The PDK used here is IHP SG13G2 with a modified .lib file: the timing, capacitance and power values were changed, while the .lef, .gds and wire RC files are unchanged. All results below are for the modified .lib, and differ from what the original PDK gives.

===== src/rtl/fetch_stage.sv =====
// -----------------------------------------------------------------------------
// fetch_stage
//   Instruction-fetch stage of the 5-stage RV32I pipeline. Holds the PC, reads
//   instruction memory combinationally and predicts the next PC with an agree
//   predictor: a direct-mapped BTB storing a per-branch bias bit, plus a PHT of
//   2-bit agree counters indexed by PC xor the global history register (GHR).
//   Drives the IF/ID pipeline register consumed by decode.
//
// Ports
//   i_clk, i_rst_n        clock (rising edge), synchronous active-low reset
//   i_stall_f             hold the PC
//   i_stall_d             hold the IF/ID register
//   i_flush_d             clear the IF/ID register (bubble)
//   i_redirect_e          execute detected a mispredict
//   i_redirect_pc_e       correct next PC
//   i_upd_vld_e           a branch/jump resolved in execute this cycle
//   i_upd_pc_e            PC of the resolved instruction
//   i_upd_target_e        resolved target
//   i_upd_taken_e         resolved direction
//   i_upd_is_jump_e       resolved instruction is JAL/JALR
//   i_imem_rdata          instruction at o_imem_addr (same cycle)
//   o_imem_addr           current PC
//   o_instr_d, o_pc_d, o_pc_four_d, o_predicted_pc_d, o_taken_d
//                         IF/ID register outputs
// -----------------------------------------------------------------------------
module fetch_stage #(
    parameter int unsigned BTB_ENTRIES = 16,
    parameter int unsigned PHT_ENTRIES = 16,
    parameter int unsigned GHR_BITS    = 4,
    parameter logic [31:0] RESET_PC    = 32'h0000_0000
) (
    input  logic        i_clk,
    input  logic        i_rst_n,
    input  logic        i_stall_f,
    input  logic        i_stall_d,
    input  logic        i_flush_d,
    input  logic        i_redirect_e,
    input  logic [31:0] i_redirect_pc_e,
    input  logic        i_upd_vld_e,
    input  logic [31:0] i_upd_pc_e,
    input  logic [31:0] i_upd_target_e,
    input  logic        i_upd_taken_e,
    input  logic        i_upd_is_jump_e,
    input  logic [31:0] i_imem_rdata,
    output logic [31:0] o_imem_addr,
    output logic [31:0] o_instr_d,
    output logic [31:0] o_pc_d,
    output logic [31:0] o_pc_four_d,
    output logic [31:0] o_predicted_pc_d,
    output logic        o_taken_d
);

    localparam int unsigned BI = $clog2(BTB_ENTRIES);
    localparam int unsigned PI = $clog2(PHT_ENTRIES);
    localparam int unsigned TW = 32 - BI - 2;

    // -------------------------------------------------------------------------
    // State
    // -------------------------------------------------------------------------
    logic [31:0]            r_pc;

    logic [BTB_ENTRIES-1:0] r_btb_valid;
    logic [BTB_ENTRIES-1:0] r_btb_bias;
    logic [BTB_ENTRIES-1:0] r_btb_jump;
    logic [TW-1:0]          r_btb_tag    [BTB_ENTRIES];
    logic [31:0]            r_btb_target [BTB_ENTRIES];

    logic [1:0]             r_pht [PHT_ENTRIES];
    logic [GHR_BITS-1:0]    r_ghr;

    logic [31:0]            r_instr_d;
    logic [31:0]            r_pc_d;
    logic [31:0]            r_pc_four_d;
    logic [31:0]            r_predicted_pc_d;
    logic                   r_taken_d;

    // -------------------------------------------------------------------------
    // Lookup path (combinational on the current PC)
    // -------------------------------------------------------------------------
    logic [BI-1:0] w_btb_idx;
    logic [TW-1:0] w_tag;
    logic          w_hit;
    logic [PI-1:0] w_ghr_ext;
    logic [PI-1:0] w_pht_idx;
    logic          w_agree;
    logic          w_taken_f;
    logic [31:0]   w_pc_four;
    logic [31:0]   w_pred_pc;

    // GHR is zero-extended to the PHT index width before hashing.
    assign w_ghr_ext = PI'(r_ghr);

    assign w_btb_idx = r_pc[BI+1:2];
    assign w_tag     = r_pc[31:BI+2];
    assign w_hit     = r_btb_valid[w_btb_idx] && (r_btb_tag[w_btb_idx] == w_tag);
    assign w_pht_idx = r_pc[PI+1:2] ^ w_ghr_ext;
    assign w_agree   = r_pht[w_pht_idx][1];

    // Jumps are always taken on a hit; conditional branches are taken when the
    // agree counter confirms the stored bias.
    assign w_taken_f = w_hit &
                       (r_btb_jump[w_btb_idx] | (r_btb_bias[w_btb_idx] == w_agree));
    assign w_pc_four = r_pc + 32'd4;
    assign w_pred_pc = w_taken_f ? r_btb_target[w_btb_idx] : w_pc_four;

    assign o_imem_addr = r_pc;

    // -------------------------------------------------------------------------
    // Update path (resolved branch/jump from execute)
    // -------------------------------------------------------------------------
    logic [BI-1:0] w_upd_btb_idx;
    logic [TW-1:0] w_upd_tag;
    logic          w_upd_hit;
    logic [PI-1:0] w_upd_pht_idx;
    logic          w_upd_is_branch;
    logic [1:0]    w_upd_cnt;
    logic [1:0]    w_upd_cnt_next;
    logic          w_unused_ok;

    // Low PC bits carry no index/tag information.
    assign w_unused_ok = &{1'b0, i_upd_pc_e[1:0]};

    assign w_upd_btb_idx   = i_upd_pc_e[BI+1:2];
    assign w_upd_tag       = i_upd_pc_e[31:BI+2];
    assign w_upd_hit       = r_btb_valid[w_upd_btb_idx] &&
                             (r_btb_tag[w_upd_btb_idx] == w_upd_tag);
    assign w_upd_pht_idx   = i_upd_pc_e[PI+1:2] ^ w_ghr_ext;
    assign w_upd_is_branch = ~i_upd_is_jump_e;
    assign w_upd_cnt       = r_pht[w_upd_pht_idx];

    // Counter trains toward "agree" when the outcome matches the stored bias,
    // saturating at both ends.
    always_comb begin
        w_upd_cnt_next = w_upd_cnt;
        if (i_upd_taken_e == r_btb_bias[w_upd_btb_idx]) begin
            if (w_upd_cnt != 2'd3) begin
                w_upd_cnt_next = w_upd_cnt + 2'd1;
            end
        end else begin
            if (w_upd_cnt != 2'd0) begin
                w_upd_cnt_next = w_upd_cnt - 2'd1;
            end
        end
    end

    // -------------------------------------------------------------------------
    // PC and IF/ID register
    // -------------------------------------------------------------------------
    always_ff @(posedge i_clk) begin
        if (!i_rst_n) begin
            r_pc             <= RESET_PC;
            r_instr_d        <= '0;
            r_pc_d           <= '0;
            r_pc_four_d      <= '0;
            r_predicted_pc_d <= '0;
            r_taken_d        <= 1'b0;
        end else begin
            // Redirect wins over a fetch stall.
            if (i_redirect_e) begin
                r_pc <= i_redirect_pc_e;
            end else if (!i_stall_f) begin
                r_pc <= w_pred_pc;
            end

            if (i_flush_d) begin
                r_instr_d        <= '0;
                r_pc_d           <= '0;
                r_pc_four_d      <= '0;
                r_predicted_pc_d <= '0;
                r_taken_d        <= 1'b0;
            end else if (!i_stall_d) begin
                r_instr_d        <= i_imem_rdata;
                r_pc_d           <= r_pc;
                r_pc_four_d      <= w_pc_four;
                r_predicted_pc_d <= w_pred_pc;
                r_taken_d        <= w_taken_f;
            end
        end
    end

    assign o_instr_d        = r_instr_d;
    assign o_pc_d           = r_pc_d;
    assign o_pc_four_d      = r_pc_four_d;
    assign o_predicted_pc_d = r_predicted_pc_d;
    assign o_taken_d        = r_taken_d;

    // -------------------------------------------------------------------------
    // Predictor tables. Lookup above reads pre-edge contents, so a same-cycle
    // update to the looked-up entry becomes visible only after this edge.
    // -------------------------------------------------------------------------
    always_ff @(posedge i_clk) begin
        if (!i_rst_n) begin
            r_btb_valid <= '0;
            r_btb_bias  <= '0;
            r_btb_jump  <= '0;
            for (int unsigned i = 0; i < BTB_ENTRIES; i++) begin
                r_btb_tag[i]    <= '0;
                r_btb_target[i] <= '0;
            end
            for (int unsigned i = 0; i < PHT_ENTRIES; i++) begin
                r_pht[i] <= 2'b10;
            end
            r_ghr <= '0;
        end else if (i_upd_vld_e) begin
            if (w_upd_hit) begin
                r_btb_target[w_upd_btb_idx] <= i_upd_target_e;
                if (w_upd_is_branch) begin
                    r_pht[w_upd_pht_idx] <= w_upd_cnt_next;
                end
            end else if (i_upd_taken_e) begin
                r_btb_valid[w_upd_btb_idx]  <= 1'b1;
                r_btb_tag[w_upd_btb_idx]    <= w_upd_tag;
                r_btb_target[w_upd_btb_idx] <= i_upd_target_e;
                r_btb_bias[w_upd_btb_idx]   <= i_upd_taken_e;
                r_btb_jump[w_upd_btb_idx]   <= i_upd_is_jump_e;
                // Jumps never touch the PHT, including on allocation.
                if (w_upd_is_branch) begin
                    r_pht[w_upd_pht_idx] <= 2'b10;
                end
            end

            if (w_upd_is_branch) begin
                r_ghr <= (r_ghr << 1) | GHR_BITS'(i_upd_taken_e);
            end
        end
    end

endmodule


===== config.mk =====
export PLATFORM = ihp-sg13g2
export DESIGN_NAME = fetch_stage
export DESIGN_NICKNAME = d
export VERILOG_FILES = /design/src/rtl/fetch_stage.sv
export SDC_FILE = /design/constraint.sdc
export NUM_CORES = 2
export LEC_CHECK = 0
export BUFFER_PORTS_ARGS = -buffer_cell sg13g2_buf_2
export CORE_MARGIN = 17
export CORE_UTILIZATION = 45
export CTS_CLUSTER_DIAMETER = 200
export CTS_CLUSTER_SIZE = 6
export DETAILED_ROUTE_END_ITERATION = 8
export HOLD_SLACK_MARGIN = 0.02
export LIB_FILES = /design/modified/sg13g2_stdcell_typ_1p20V_25C.lib
export PLACE_DENSITY_LB_ADDON = 0.08
export SLEW_MARGIN = 15
export SYNTH_ARGS = -nofsm -noshare
export SYNTH_HDL_FRONTEND = slang
export SYNTH_SLANG_ARGS = --single-unit

===== constraint.sdc =====
create_clock -name i_clk -period 5.1 [get_ports i_clk]
set_clock_uncertainty 0.1 [all_clocks]
set_input_delay 1.53 -clock i_clk [delete_from_list [all_inputs] [get_ports i_clk]]
set_output_delay 1.53 -clock i_clk [all_outputs]
set_load 0.005 [all_outputs]

===== ihp-sg13g2_excerpts/config.mk =====
# From ihp-sg13g2/config.mk (excerpt)
# The design's config.mk overrides what is set with ?=.
export DONT_USE_CELLS += \
sg13g2_lgcp_1 \
sg13g2_sighold \
sg13g2_slgcp_1 \
sg13g2_dfrbp_2
export CORE_MARGIN ?= 17.5
export PLACE_DENSITY ?= 0.65
export MIN_ROUTING_LAYER    ?= Metal2
export MAX_ROUTING_LAYER    ?= Metal5

===== ihp-sg13g2_excerpts/tech.lef =====
# From ihp-sg13g2/lef/sg13g2_tech.lef (excerpt)
LAYER Metal2
  TYPE ROUTING ;
  DIRECTION VERTICAL ;
  PITCH 0.48 ;
  WIDTH 0.20 ;
END Metal2
LAYER Metal3
  TYPE ROUTING ;
  DIRECTION HORIZONTAL ;
  PITCH 0.42 ;
  WIDTH 0.20 ;
END Metal3
LAYER Metal4
  TYPE ROUTING ;
  DIRECTION VERTICAL ;
  PITCH 0.48 ;
  WIDTH 0.20 ;
END Metal4
LAYER Metal5
  TYPE ROUTING ;
  DIRECTION HORIZONTAL ;
  PITCH 0.42 ;
  WIDTH 0.20 ;
END Metal5
# From ihp-sg13g2/lef/sg13g2_stdcell.lef (excerpt)
SITE CoreSite
  CLASS CORE ;
  SIZE 0.48 BY 3.78 ;
END CoreSite

===== ihp-sg13g2_excerpts/setRC.tcl =====
# From ihp-sg13g2/setRC.tcl (excerpt)
# kohm/um and pF/um, for estimates until the routed wires are extracted.
set_layer_rc -layer Metal2 -resistance 2.53519E-03 -capacitance 1.69121E-04
set_layer_rc -layer Metal3 -resistance 1.54329E-03 -capacitance 1.82832E-04
set_layer_rc -layer Metal4 -resistance 6.31424E-04 -capacitance 1.66454E-04
set_layer_rc -layer Metal5 -resistance 6.84051E-04 -capacitance 8.57431E-05
set_wire_rc -signal -resistance 2.07259E-03 -capacitance 1.73072E-04
set_wire_rc -clock -resistance 2.48603E-03 -capacitance 1.44812E-04

===== ihp-sg13g2_excerpts/modified/cells.lib =====
/* Modified .lib (not the original IHP SG13G2 values) */
/* Excerpt of the modified library that the flow read. Cells: for some kinds of gate, the type with
   the most instances after synthesis. Some cells of the worst setup path after synthesis are
   included. Delay tables are given for some arcs of that path, cut to the rows and columns near its
   slews and loads. Further tables are examples, with their first few index points only. Everything
   else is left out. */
/* /design/modified/sg13g2_stdcell_typ_1p20V_25C.lib (modified) */
library (sg13g2_stdcell_typ_1p20V_25C) {
  delay_model : table_lookup;
  capacitive_load_unit (1,pf);
  leakage_power_unit : "1pW";
  time_unit : "1ns";
  voltage_unit : "1V";
  nom_voltage : 1.2;
  power_lut_template (POWER_7x7ds1) {
    variable_1 : input_transition_time;
    variable_2 : total_output_net_capacitance;
  }
  lu_table_template (TIMING_DELAY_7x7ds1) {
    variable_1 : input_net_transition;
    variable_2 : total_output_net_capacitance;
  }
  power_lut_template (passive_POWER_7x1ds1) {
    variable_1 : input_transition_time;
  }
  cell (sg13g2_a21oi_1) {
    area : 9.072;
    cell_leakage_power : 52.6594;
    pin (Y) {
      direction : "output";
      function : "!((A1*A2)+B1)";
      max_capacitance : 0.3;
      timing () {
        related_pin : "A1";
        timing_sense : negative_unate;
        timing_type : combinational;
        cell_rise (TIMING_DELAY_7x7ds1) {
          index_1 ("0.0186, 0.0966, 0.174");
          index_2 ("0.001, 0.0234");
          values ( \
            "0.0440956, 0.167981", \
            "0.0682889, 0.198492", \
            "0.0815324, 0.224145" \
          );
        }
      }
    }
    pin (A1) {
      direction : "input";
      capacitance : 0.00421949;
    }
    pin (A2) {
      direction : "input";
      capacitance : 0.00426929;
    }
    pin (B1) {
      direction : "input";
      capacitance : 0.00402961;
    }
  }
  cell (sg13g2_and2_1) {
    area : 9.072;
    cell_leakage_power : 77.0616;
    pin (X) {
      direction : "output";
      function : "(A*B)";
      max_capacitance : 0.3;
      internal_power () {
        related_pin : "B";
        rise_power (POWER_7x7ds1) {
          index_1 ("0.0186, 0.0966, 0.174");
          index_2 ("0.001, 0.0234");
          values ( \
            "0.00945607, 0.0099431", \
            "0.00915774, 0.00959372", \
            "0.00910339, 0.00946682" \
          );
        }
      }
    }
    pin (A) {
      direction : "input";
      capacitance : 0.00376299;
    }
    pin (B) {
      direction : "input";
      capacitance : 0.00375346;
    }
  }
  cell (sg13g2_and4_1) {
    area : 14.5152;
    pin (X) {
      direction : "output";
      function : "(A*B*C*D)";
      max_capacitance : 0.3;
      timing () {
        related_pin : "D";
        timing_sense : positive_unate;
        timing_type : combinational;
        cell_rise (TIMING_DELAY_7x7ds1) {
          index_1 ("0.0966, 0.174");
          index_2 ("0.001, 0.0234, 0.039");
          values ( \
            "0.152533, 0.228272, 0.269586", \
            "0.171214, 0.247904, 0.289208" \
          );
        }
      }
    }
    pin (A) {
      direction : "input";
      capacitance : 0.00350726;
    }
    pin (B) {
      direction : "input";
      capacitance : 0.00369377;
    }
    pin (C) {
      direction : "input";
      capacitance : 0.00368696;
    }
    pin (D) {
      direction : "input";
      capacitance : 0.00369874;
    }
  }
  cell (sg13g2_buf_1) {
    area : 7.2576;
    cell_leakage_power : 62.8807;
    pin (X) {
      direction : "output";
      function : "A";
      max_capacitance : 0.3;
    }
    pin (A) {
      direction : "input";
      capacitance : 0.00325928;
    }
  }
  cell (sg13g2_buf_16) {
    area : 45.36;
    pin (X) {
      direction : "output";
      function : "A";
      max_capacitance : 4.8;
      timing () {
        related_pin : "A";
        timing_sense : positive_unate;
        timing_type : combinational;
        cell_fall (TIMING_DELAY_7x7ds1) {
          index_1 ("0.0186, 0.0966");
          index_2 ("0.001, 0.3744");
          values ( \
            "0.10794, 0.221548", \
            "0.171268, 0.287088" \
          );
        }
      }
    }
    pin (A) {
      direction : "input";
      capacitance : 0.0245519;
    }
  }
  cell (sg13g2_dfrbpq_1) {
    area : 48.9888;
    cell_leakage_power : 515.621;
    pin (Q) {
      direction : "output";
      function : "IQ";
      max_capacitance : 0.3;
      timing () {
        related_pin : "CLK";
        timing_sense : non_unate;
        timing_type : rising_edge;
        cell_rise (TIMING_DELAY_7x7ds1) {
          index_1 ("0.0186, 0.0966, 0.174");
          index_2 ("0.001, 0.0234, 0.039");
          values ( \
            "0.165691, 0.234849, 0.280764", \
            "0.205516, 0.275284, 0.321322", \
            "0.232725, 0.302365, 0.348391" \
          );
        }
      }
    }
    pin (CLK) {
      direction : "input";
      capacitance : 0.00307434;
      internal_power () {
        rise_power (passive_POWER_7x1ds1) {
          index_1 ("0.0186, 0.0966");
          values ( \
            "0.01889, 0.0182295" \
          );
        }
      }
    }
    pin (D) {
      direction : "input";
      capacitance : 0.00157578;
    }
    pin (RESET_B) {
      direction : "input";
      capacitance : 0.00564619;
    }
    ff (IQ,IQN) {
      clear : "RESET_B'";
      clocked_on : "CLK";
      next_state : "D";
    }
  }
  cell (sg13g2_inv_1) {
    area : 5.4432;
    cell_leakage_power : 37.8019;
    pin (Y) {
      direction : "output";
      function : "!(A)";
      max_capacitance : 0.3;
      timing () {
        related_pin : "A";
        timing_sense : negative_unate;
        timing_type : combinational;
        cell_rise (TIMING_DELAY_7x7ds1) {
          index_1 ("0.0186, 0.0966");
          index_2 ("0.001, 0.0234");
          values ( \
            "0.0189195, 0.0781051", \
            "0.0366467, 0.117189" \
          );
        }
      }
    }
    pin (A) {
      direction : "input";
      capacitance : 0.00412913;
    }
  }
  cell (sg13g2_mux2_1) {
    area : 18.144;
    cell_leakage_power : 128.096;
    pin (X) {
      direction : "output";
      function : "(!S*A0)+(S*A1)";
      max_capacitance : 0.3;
      internal_power () {
        related_pin : "S";
        rise_power (POWER_7x7ds1) {
          index_1 ("0.0186, 0.0966");
          index_2 ("0.001, 0.0234");
          values ( \
            "0.0133429, 0.0139023", \
            "0.0132086, 0.0137397" \
          );
        }
      }
    }
    pin (A0) {
      direction : "input";
      capacitance : 0.00425424;
    }
    pin (A1) {
      direction : "input";
      capacitance : 0.00441345;
    }
    pin (S) {
      direction : "input";
      capacitance : 0.00772697;
    }
  }
  cell (sg13g2_mux4_1) {
    area : 38.1024;
    pin (X) {
      direction : "output";
      function : "(A0*(!S0*!S1))+(A1*(S0*!S1))+(A2*(!S0*S1))+(A3*(S0*S1))";
      max_capacitance : 0.3;
      timing () {
        related_pin : "A3";
        timing_sense : positive_unate;
        timing_type : combinational;
        cell_fall (TIMING_DELAY_7x7ds1) {
          index_1 ("0.0186, 0.0966");
          index_2 ("0.001, 0.0234");
          values ( \
            "0.188811, 0.27785", \
            "0.222451, 0.311335" \
          );
        }
      }
    }
    pin (A0) {
      direction : "input";
      capacitance : 0.00425707;
    }
    pin (A1) {
      direction : "input";
      capacitance : 0.0042224;
    }
    pin (A2) {
      direction : "input";
      capacitance : 0.00425501;
    }
    pin (A3) {
      direction : "input";
      capacitance : 0.0043495;
    }
    pin (S0) {
      direction : "input";
      capacitance : 0.0126206;
    }
    pin (S1) {
      direction : "input";
      capacitance : 0.00767762;
    }
  }
  cell (sg13g2_nand2_1) {
    area : 7.2576;
    cell_leakage_power : 59.3093;
    pin (Y) {
      direction : "output";
      function : "!(A*B)";
      max_capacitance : 0.3;
    }
    pin (A) {
      direction : "input";
      capacitance : 0.00354969;
    }
    pin (B) {
      direction : "input";
      capacitance : 0.00366309;
    }
  }
  cell (sg13g2_nand4_1) {
    area : 10.8864;
    pin (Y) {
      direction : "output";
      function : "!(A*B*C*D)";
      max_capacitance : 0.3;
      timing () {
        related_pin : "A";
        timing_sense : negative_unate;
        timing_type : combinational;
        cell_fall (TIMING_DELAY_7x7ds1) {
          index_1 ("0.0186, 0.0966, 0.174");
          index_2 ("0.001, 0.0234");
          values ( \
            "0.0674278, 0.278728", \
            "0.0982749, 0.318011", \
            "0.12001, 0.357239" \
          );
        }
      }
    }
    pin (A) {
      direction : "input";
      capacitance : 0.00353137;
    }
    pin (B) {
      direction : "input";
      capacitance : 0.00370272;
    }
    pin (C) {
      direction : "input";
      capacitance : 0.00372576;
    }
    pin (D) {
      direction : "input";
      capacitance : 0.00368919;
    }
  }
  cell (sg13g2_nor2_1) {
    area : 7.2576;
    cell_leakage_power : 53.071;
    pin (Y) {
      direction : "output";
      function : "!(A+B)";
      max_capacitance : 0.3;
    }
    pin (A) {
      direction : "input";
      capacitance : 0.00310149;
    }
    pin (B) {
      direction : "input";
      capacitance : 0.00297744;
    }
  }
  cell (sg13g2_nor4_2) {
    area : 21.7728;
    pin (Y) {
      direction : "output";
      function : "!(A+B+C+D)";
      max_capacitance : 0.6;
      timing () {
        related_pin : "C";
        timing_sense : negative_unate;
        timing_type : combinational;
        cell_rise (TIMING_DELAY_7x7ds1) {
          index_1 ("0.0966, 0.174");
          index_2 ("0.001, 0.0468, 0.078");
          values ( \
            "0.133591, 0.45545, 0.67005", \
            "0.152053, 0.483624, 0.698501" \
          );
        }
      }
    }
    pin (A) {
      direction : "input";
      capacitance : 0.00587406;
    }
    pin (B) {
      direction : "input";
      capacitance : 0.0058315;
    }
    pin (C) {
      direction : "input";
      capacitance : 0.0057855;
    }
    pin (D) {
      direction : "input";
      capacitance : 0.00564465;
    }
  }
  cell (sg13g2_o21ai_1) {
    area : 9.072;
    cell_leakage_power : 79.7832;
    pin (Y) {
      direction : "output";
      function : "!((A1+A2)*B1)";
      max_capacitance : 0.3;
      timing () {
        related_pin : "A2";
        timing_sense : negative_unate;
        timing_type : combinational;
        cell_fall (TIMING_DELAY_7x7ds1) {
          index_1 ("0.0186, 0.0966, 0.174");
          index_2 ("0.001, 0.0234");
          values ( \
            "0.0373563, 0.126989", \
            "0.0594373, 0.160304", \
            "0.0715077, 0.187769" \
          );
        }
      }
    }
    pin (A1) {
      direction : "input";
      capacitance : 0.00438302;
    }
    pin (A2) {
      direction : "input";
      capacitance : 0.00434278;
    }
    pin (B1) {
      direction : "input";
      capacitance : 0.00417252;
    }
  }
  cell (sg13g2_or2_1) {
    area : 9.072;
    cell_leakage_power : 87.3202;
    pin (X) {
      direction : "output";
      function : "(A+B)";
      max_capacitance : 0.3;
      timing () {
        related_pin : "A";
        timing_sense : positive_unate;
        timing_type : combinational;
        cell_rise (TIMING_DELAY_7x7ds1) {
          index_1 ("0.0186, 0.0966, 0.174");
          index_2 ("0.001, 0.0234, 0.039");
          values ( \
            "0.0806044, 0.174948, 0.237057", \
            "0.133748, 0.22884, 0.291025", \
            "0.168021, 0.264356, 0.326482" \
          );
        }
      }
    }
    pin (A) {
      direction : "input";
      capacitance : 0.00353031;
    }
    pin (B) {
      direction : "input";
      capacitance : 0.00328488;
    }
  }
  cell (sg13g2_tiehi) {
    area : 7.2576;
    cell_leakage_power : 33.6783;
    pin (L_HI) {
      direction : "output";
      function : "1";
    }
  }
  cell (sg13g2_xnor2_1) {
    area : 14.5152;
    cell_leakage_power : 91.5405;
    pin (Y) {
      direction : "output";
      function : "!(A^B)";
      max_capacitance : 0.3;
      timing () {
        related_pin : "B";
        timing_sense : non_unate;
        timing_type : combinational;
        cell_rise (TIMING_DELAY_7x7ds1) {
          index_1 ("0.0186, 0.0966");
          index_2 ("0.001, 0.0234");
          values ( \
            "0.0499684, 0.191023", \
            "0.0799654, 0.229196" \
          );
        }
      }
    }
    pin (A) {
      direction : "input";
      capacitance : 0.0059591;
    }
    pin (B) {
      direction : "input";
      capacitance : 0.00539361;
    }
  }
}

(results with the modified .lib)
The excerpt's cells in the synthesized netlist:

Cells by type
* dfrbpq_1: count 1175, area of all instances 57561.8 um2
* and2_1: count 757, area of all instances 6867.5 um2
* mux2_1: count 731, area of all instances 13263.3 um2
* o21ai_1: count 611, area of all instances 5543.0 um2
* mux4_1: count 384, area of all instances 14631.3 um2
* a21oi_1: count 374, area of all instances 3392.9 um2
* nand2_1: count 364, area of all instances 2641.8 um2
* buf_1: count 348, area of all instances 2525.6 um2
* nor2_1: count 148, area of all instances 1074.1 um2
* inv_1: count 92, area of all instances 500.8 um2
* xnor2_1: count 61, area of all instances 885.4 um2
* buf_16: count 26, area of all instances 1179.4 um2
* and4_1: count 18, area of all instances 261.3 um2
* nand4_1: count 18, area of all instances 196.0 um2
* or2_1: count 10, area of all instances 90.7 um2
* nor4_2: count 4, area of all instances 87.1 um2
* tiehi: count 1, area of all instances 7.3 um2
* other types (20): count 933, area of all instances 12066.4 um2
* all cells: count 6055, area of all instances 122775.6 um2

Cell delays on the worst setup path before layout:

Ideal clock, no wire load.

* path kind: input to register
* arrival at the input port: 1.5300 ns

Arcs
* buf_16: arc A->X, edges rise->rise, slew at the input 0.0000 ns, fanout 5, output load 0.0751 pF, cell delay 0.1054 ns
* buf_16: arc A->X, edges rise->rise, slew at the input 0.0542 ns, fanout 9, output load 0.1874 pF, cell delay 0.1887 ns
* buf_16: arc A->X, edges rise->rise, slew at the input 0.1041 ns, fanout 10, output load 0.1142 pF, cell delay 0.2032 ns
* mux4_1: arc S0->X, edges rise->fall, slew at the input 0.0772 ns, fanout 1, output load 0.0043 pF, cell delay 0.2601 ns
* mux4_1: arc A3->X, edges fall->fall, slew at the input 0.0468 ns, fanout 1, output load 0.0054 pF, cell delay 0.2183 ns
* xnor2_1: arc B->Y, edges fall->rise, slew at the input 0.0552 ns, fanout 1, output load 0.0036 pF, cell delay 0.0807 ns
* nand4_1: arc A->Y, edges rise->fall, slew at the input 0.0774 ns, fanout 1, output load 0.0058 pF, cell delay 0.1369 ns
* nor4_2: arc C->Y, edges fall->rise, slew at the input 0.1268 ns, fanout 2, output load 0.0076 pF, cell delay 0.1878 ns
* and4_1: arc D->X, edges rise->rise, slew at the input 0.1559 ns, fanout 1, output load 0.0125 pF, cell delay 0.2062 ns
* buf_8: arc A->X, edges rise->rise, slew at the input 0.0691 ns, fanout 3, output load 0.0412 pF, cell delay 0.1646 ns
* buf_16: arc A->X, edges rise->rise, slew at the input 0.0614 ns, fanout 10, output load 0.0690 pF, cell delay 0.1542 ns
* buf_16: arc A->X, edges rise->rise, slew at the input 0.0560 ns, fanout 10, output load 0.0791 pF, cell delay 0.1532 ns
* o21ai_1: arc A2->Y, edges rise->fall, slew at the input 0.0598 ns, fanout 1, output load 0.0121 pF, cell delay 0.0965 ns
* buf_8: arc A->X, edges fall->fall, slew at the input 0.0913 ns, fanout 5, output load 0.0877 pF, cell delay 0.2201 ns
* buf_16: arc A->X, edges fall->fall, slew at the input 0.0848 ns, fanout 10, output load 0.0766 pF, cell delay 0.1851 ns
* mux2_1: arc S->X, edges fall->rise, slew at the input 0.0550 ns, fanout 1, output load 0.0016 pF, cell delay 0.1461 ns

* arrival: 4.2372 ns
* required time: 4.8723 ns
* setup slack: 0.6352 ns

(results with the modified .lib)
==> flow_summary.json <==
{
  "ctsResizeCount": 0,
  "fmax_mhz": 198,
  "rrSetupSlack_ps": 290,
  "tightest_slew_ps": 1160,
  "synth_cell_types": 37,
  "maxSlewHeadroom_pct": 53.9,
  "setup_slack_ps": 49.3,
  "crit_type": "in2reg",
  "fin_crit_sh_pct": 99.0,
  "fin_nets": 8294,
  "final_util_pct": 55.2,
  "ctsHtreeMaxLevel": 5,
  "via_per_inst": 6.40,
  "clkTransAtPathRegs_ps": 50,
  "status": "finished with violations",
  "io_pins": 298,
  "clockBufferDepth": 4,
  "syn2layout_area_growth_pct": 21.5,
  "die_h_um": 556,
  "wl_per_cell_um": 39.5,
  "cts_tree": "done",
  "die_area_sq_um": 310000,
  "end_kind": "flip-flop",
  "crit_required_ps": 5820,
  "drv_fanout": 1,
  "ir_drop_mv": 10.8,
  "synth_flop_cell": "dfrbpq_1",
  "synth-warning-count": 1,
  "synth_seq_cells": 1175,
  "drcViolationCount": 0,
  "antenna_found_initial": 7,
  "grt_pass1_vias": 53389,
  "yosysSeqAreaShare_pct": 46.9,
  "overflow": 0,
  "port-buffer-count": 295,
  "dr.pass1.iters": 5,
  "slew_violations": 0,
  "drive_above_1_share_pct": 12.4,
  "hold_ws_ps": 235,
  "num_vias": 52201,
  "synth_top_cell_area_share_pct": 46.9,
  "cts-root-buf": "buf_16",
  "pre_cts_slack_ps": -848,
  "start_util_pct": 45.4,
  "synth.area.top_cells": "dfrbpq_1 47%, mux4_1 12%, mux2_1 11%",
  "numCtsBuffers": 245,
  "setup_viol": 0,
  "ctsHoldBuffers": 0,
  "worst_setup_path_start_kind": "primary input",
  "dp.cells": 7910,
  "fin_area_sq_um": 149000,
  "grt_max_degree": 17,
  "dp_hpwl_mm": 248,
  "die_w_um": 556,
  "grt_pass1_wl_mm": 455,
  "fill_cells": 14289,
  "setup_tns_ps": 0,
  "wirelength_mm": 322,
  "fin_crit_ps": 5050,
  "first_iter_violations": 3466,
  "synth_top_area_cell": "dfrbpq_1",
  "place_congestion": 0.499,
  "tapCellCount": 0,
  "row_count": 137,
  "cts.sinks": 1175,
  "coreArea_sq_um": 270000,
  "n_antenna_cell": 0,
  "post-cts-setup-buffers": 0,
  "powerDensity_nw_per_um2": 284,
  "clk_latency_ps": 960,
  "violations": "max-fanout violations",
  "finalHoldViolCount": 0,
  "hp-class": "reg2reg",
  "post_dp_cell_area_sq_um": 138000,
  "arrival_ps": 5770,
  "path_max_fanout": 8,
  "ant_nets": 0,
  "cap_violations": 0,
  "finalNonFillerCells": 8160,
  "netlist_instances": 6055,
  "p_leak_nw": 5190,
  "track_usage_pct": 13.0,
  "totalPowerFinal_mw": 42.3,
  "synthesis.area_sq_um": 123000,
  "rsz0062_at_grt": "no",
  "syn_avg_cell_area_sq_um": 20.3
}
## layer usage
layer / routed length [um] / global-route usage, % / share of wire, %
Metal2: 163000 / 30.9 / 51
Metal4: 13900 / 0.829 / 4.3
Metal3: 145000 / 21.4 / 45
Metal5: 471 / 0 / 0.15
## area by class of cell
| cell class | count | area (sq um) | area share (%) |
|---|---|---|---|
| timing repair buffer | 1389 | 15900 | 10.6 |
| tie | 1175 | 8530 | 5.72 |
| clock buffer | 250 | 11300 | 7.58 |
| multi-input combinational | 4077 | 55400 | 37.1 |
| inverter | 94 | 515 | 0.345 |
| sequential | 1175 | 57600 | 38.6 |
## cell usage after synthesis (14+ instances only)
cell type and n:
a21o_1 167, a21oi_1 374, a221oi_1 20, a22oi_1 31, and2_1 757, and4_1 18
buf_1 348, buf_16 26, buf_2 100, buf_4 90, buf_8 144, dfrbpq_1 1175
inv_1 92, mux2_1 731, mux4_1 384, nand2_1 364, nand2b_1 64, nand3_1 172
nand4_1 18, nor2_1 148, nor3_1 76, o21ai_1 611, xnor2_1 61, xor2_1 14
## critical path: stages
cell and delay [ps]:
buf_2 300, buf_8 340, buf_1 280, buf_4 360
mux2_1 160, nor2_1 50, nor4_2 400, o21ai_1 170
a221oi_1 180, and4_1 190, buf_1 140, nand4_1 360
buf_4 390, a21oi_1 180, buf_2 330, buf_2 270
a21o_1 130
## power by group
| part | switching (mW) | total, mW | internal, mW |
|---|---|---|---|
| sequential | 0.0878 | 21.5 | 21.4 |
| clock | 3.93 | 18.5 | 14.6 |
| combinational | 0.975 | 2.29 | 1.31 |
| total | 5.00 | 42.3 | 37.3 |
## worst paths after layout
kind                  from                to  cells past startpoint
max reg2reg      flip-flop    o_imem_addr[9]                     13
min reg2reg  o_instr_d[17]     o_instr_d[17]                      2
max          i_upd_pc_e[2]  r_btb_tag[0][23]                     17
min          o_instr_d[17]     o_instr_d[17]                      2
## flip-flops by register name, indices dropped and copies added (netlist names), 30 cells and up, named ones only
| register | cells |
|---|---|
| r_btb_tag | 416 |
| o_pc_d | 32 |
| r_btb_target | 512 |
| o_pc_four_d | 30 |
| o_predicted_pc_d | 32 |
| o_instr_d | 32 |
| r_pht | 32 |
| o_imem_addr | 32 |
## cell usage in the layout, fill, tap and decap left out, drive strengths merged
| cell | count |
|---|---|
| a21o | 167 |
| a21oi | 374 |
| a221oi | 20 |
| a22oi | 31 |
| and2 | 757 |
| and3 | 5 |
| and4 | 18 |
| buf | 1639 |
| dfrbpq | 1175 |
| inv | 94 |
| mux2 | 731 |
| mux4 | 384 |
| nand2 | 365 |
| nand2b | 64 |
| nand3 | 172 |
| nand3b | 3 |
| nand4 | 18 |
| nor2 | 150 |
| nor2b | 9 |
| nor3 | 85 |
| nor4 | 14 |
| o21ai | 611 |
| or2 | 10 |
| or3 | 8 |
| or4 | 6 |
| tiehi | 1175 |
| xnor2 | 61 |
| xor2 | 14 |
## kinds of logic (layout without fill, tap and decap cells)
logic type,count (synthesis),in the layout,share of synthesized area (%)
xor gates and xnor gates,75,75,0.887
buffers and inverters,802,1733,8.01
DFF,1175,1175,46.9
and+or+nand+nor,1684,1684,12.0
muxes,1115,1115,22.7
AOI/OAI and AO/OA,1203,1203,9.52
other,1,1175,0.00591
No activity file was read; power rests on OpenSTA's default activity.
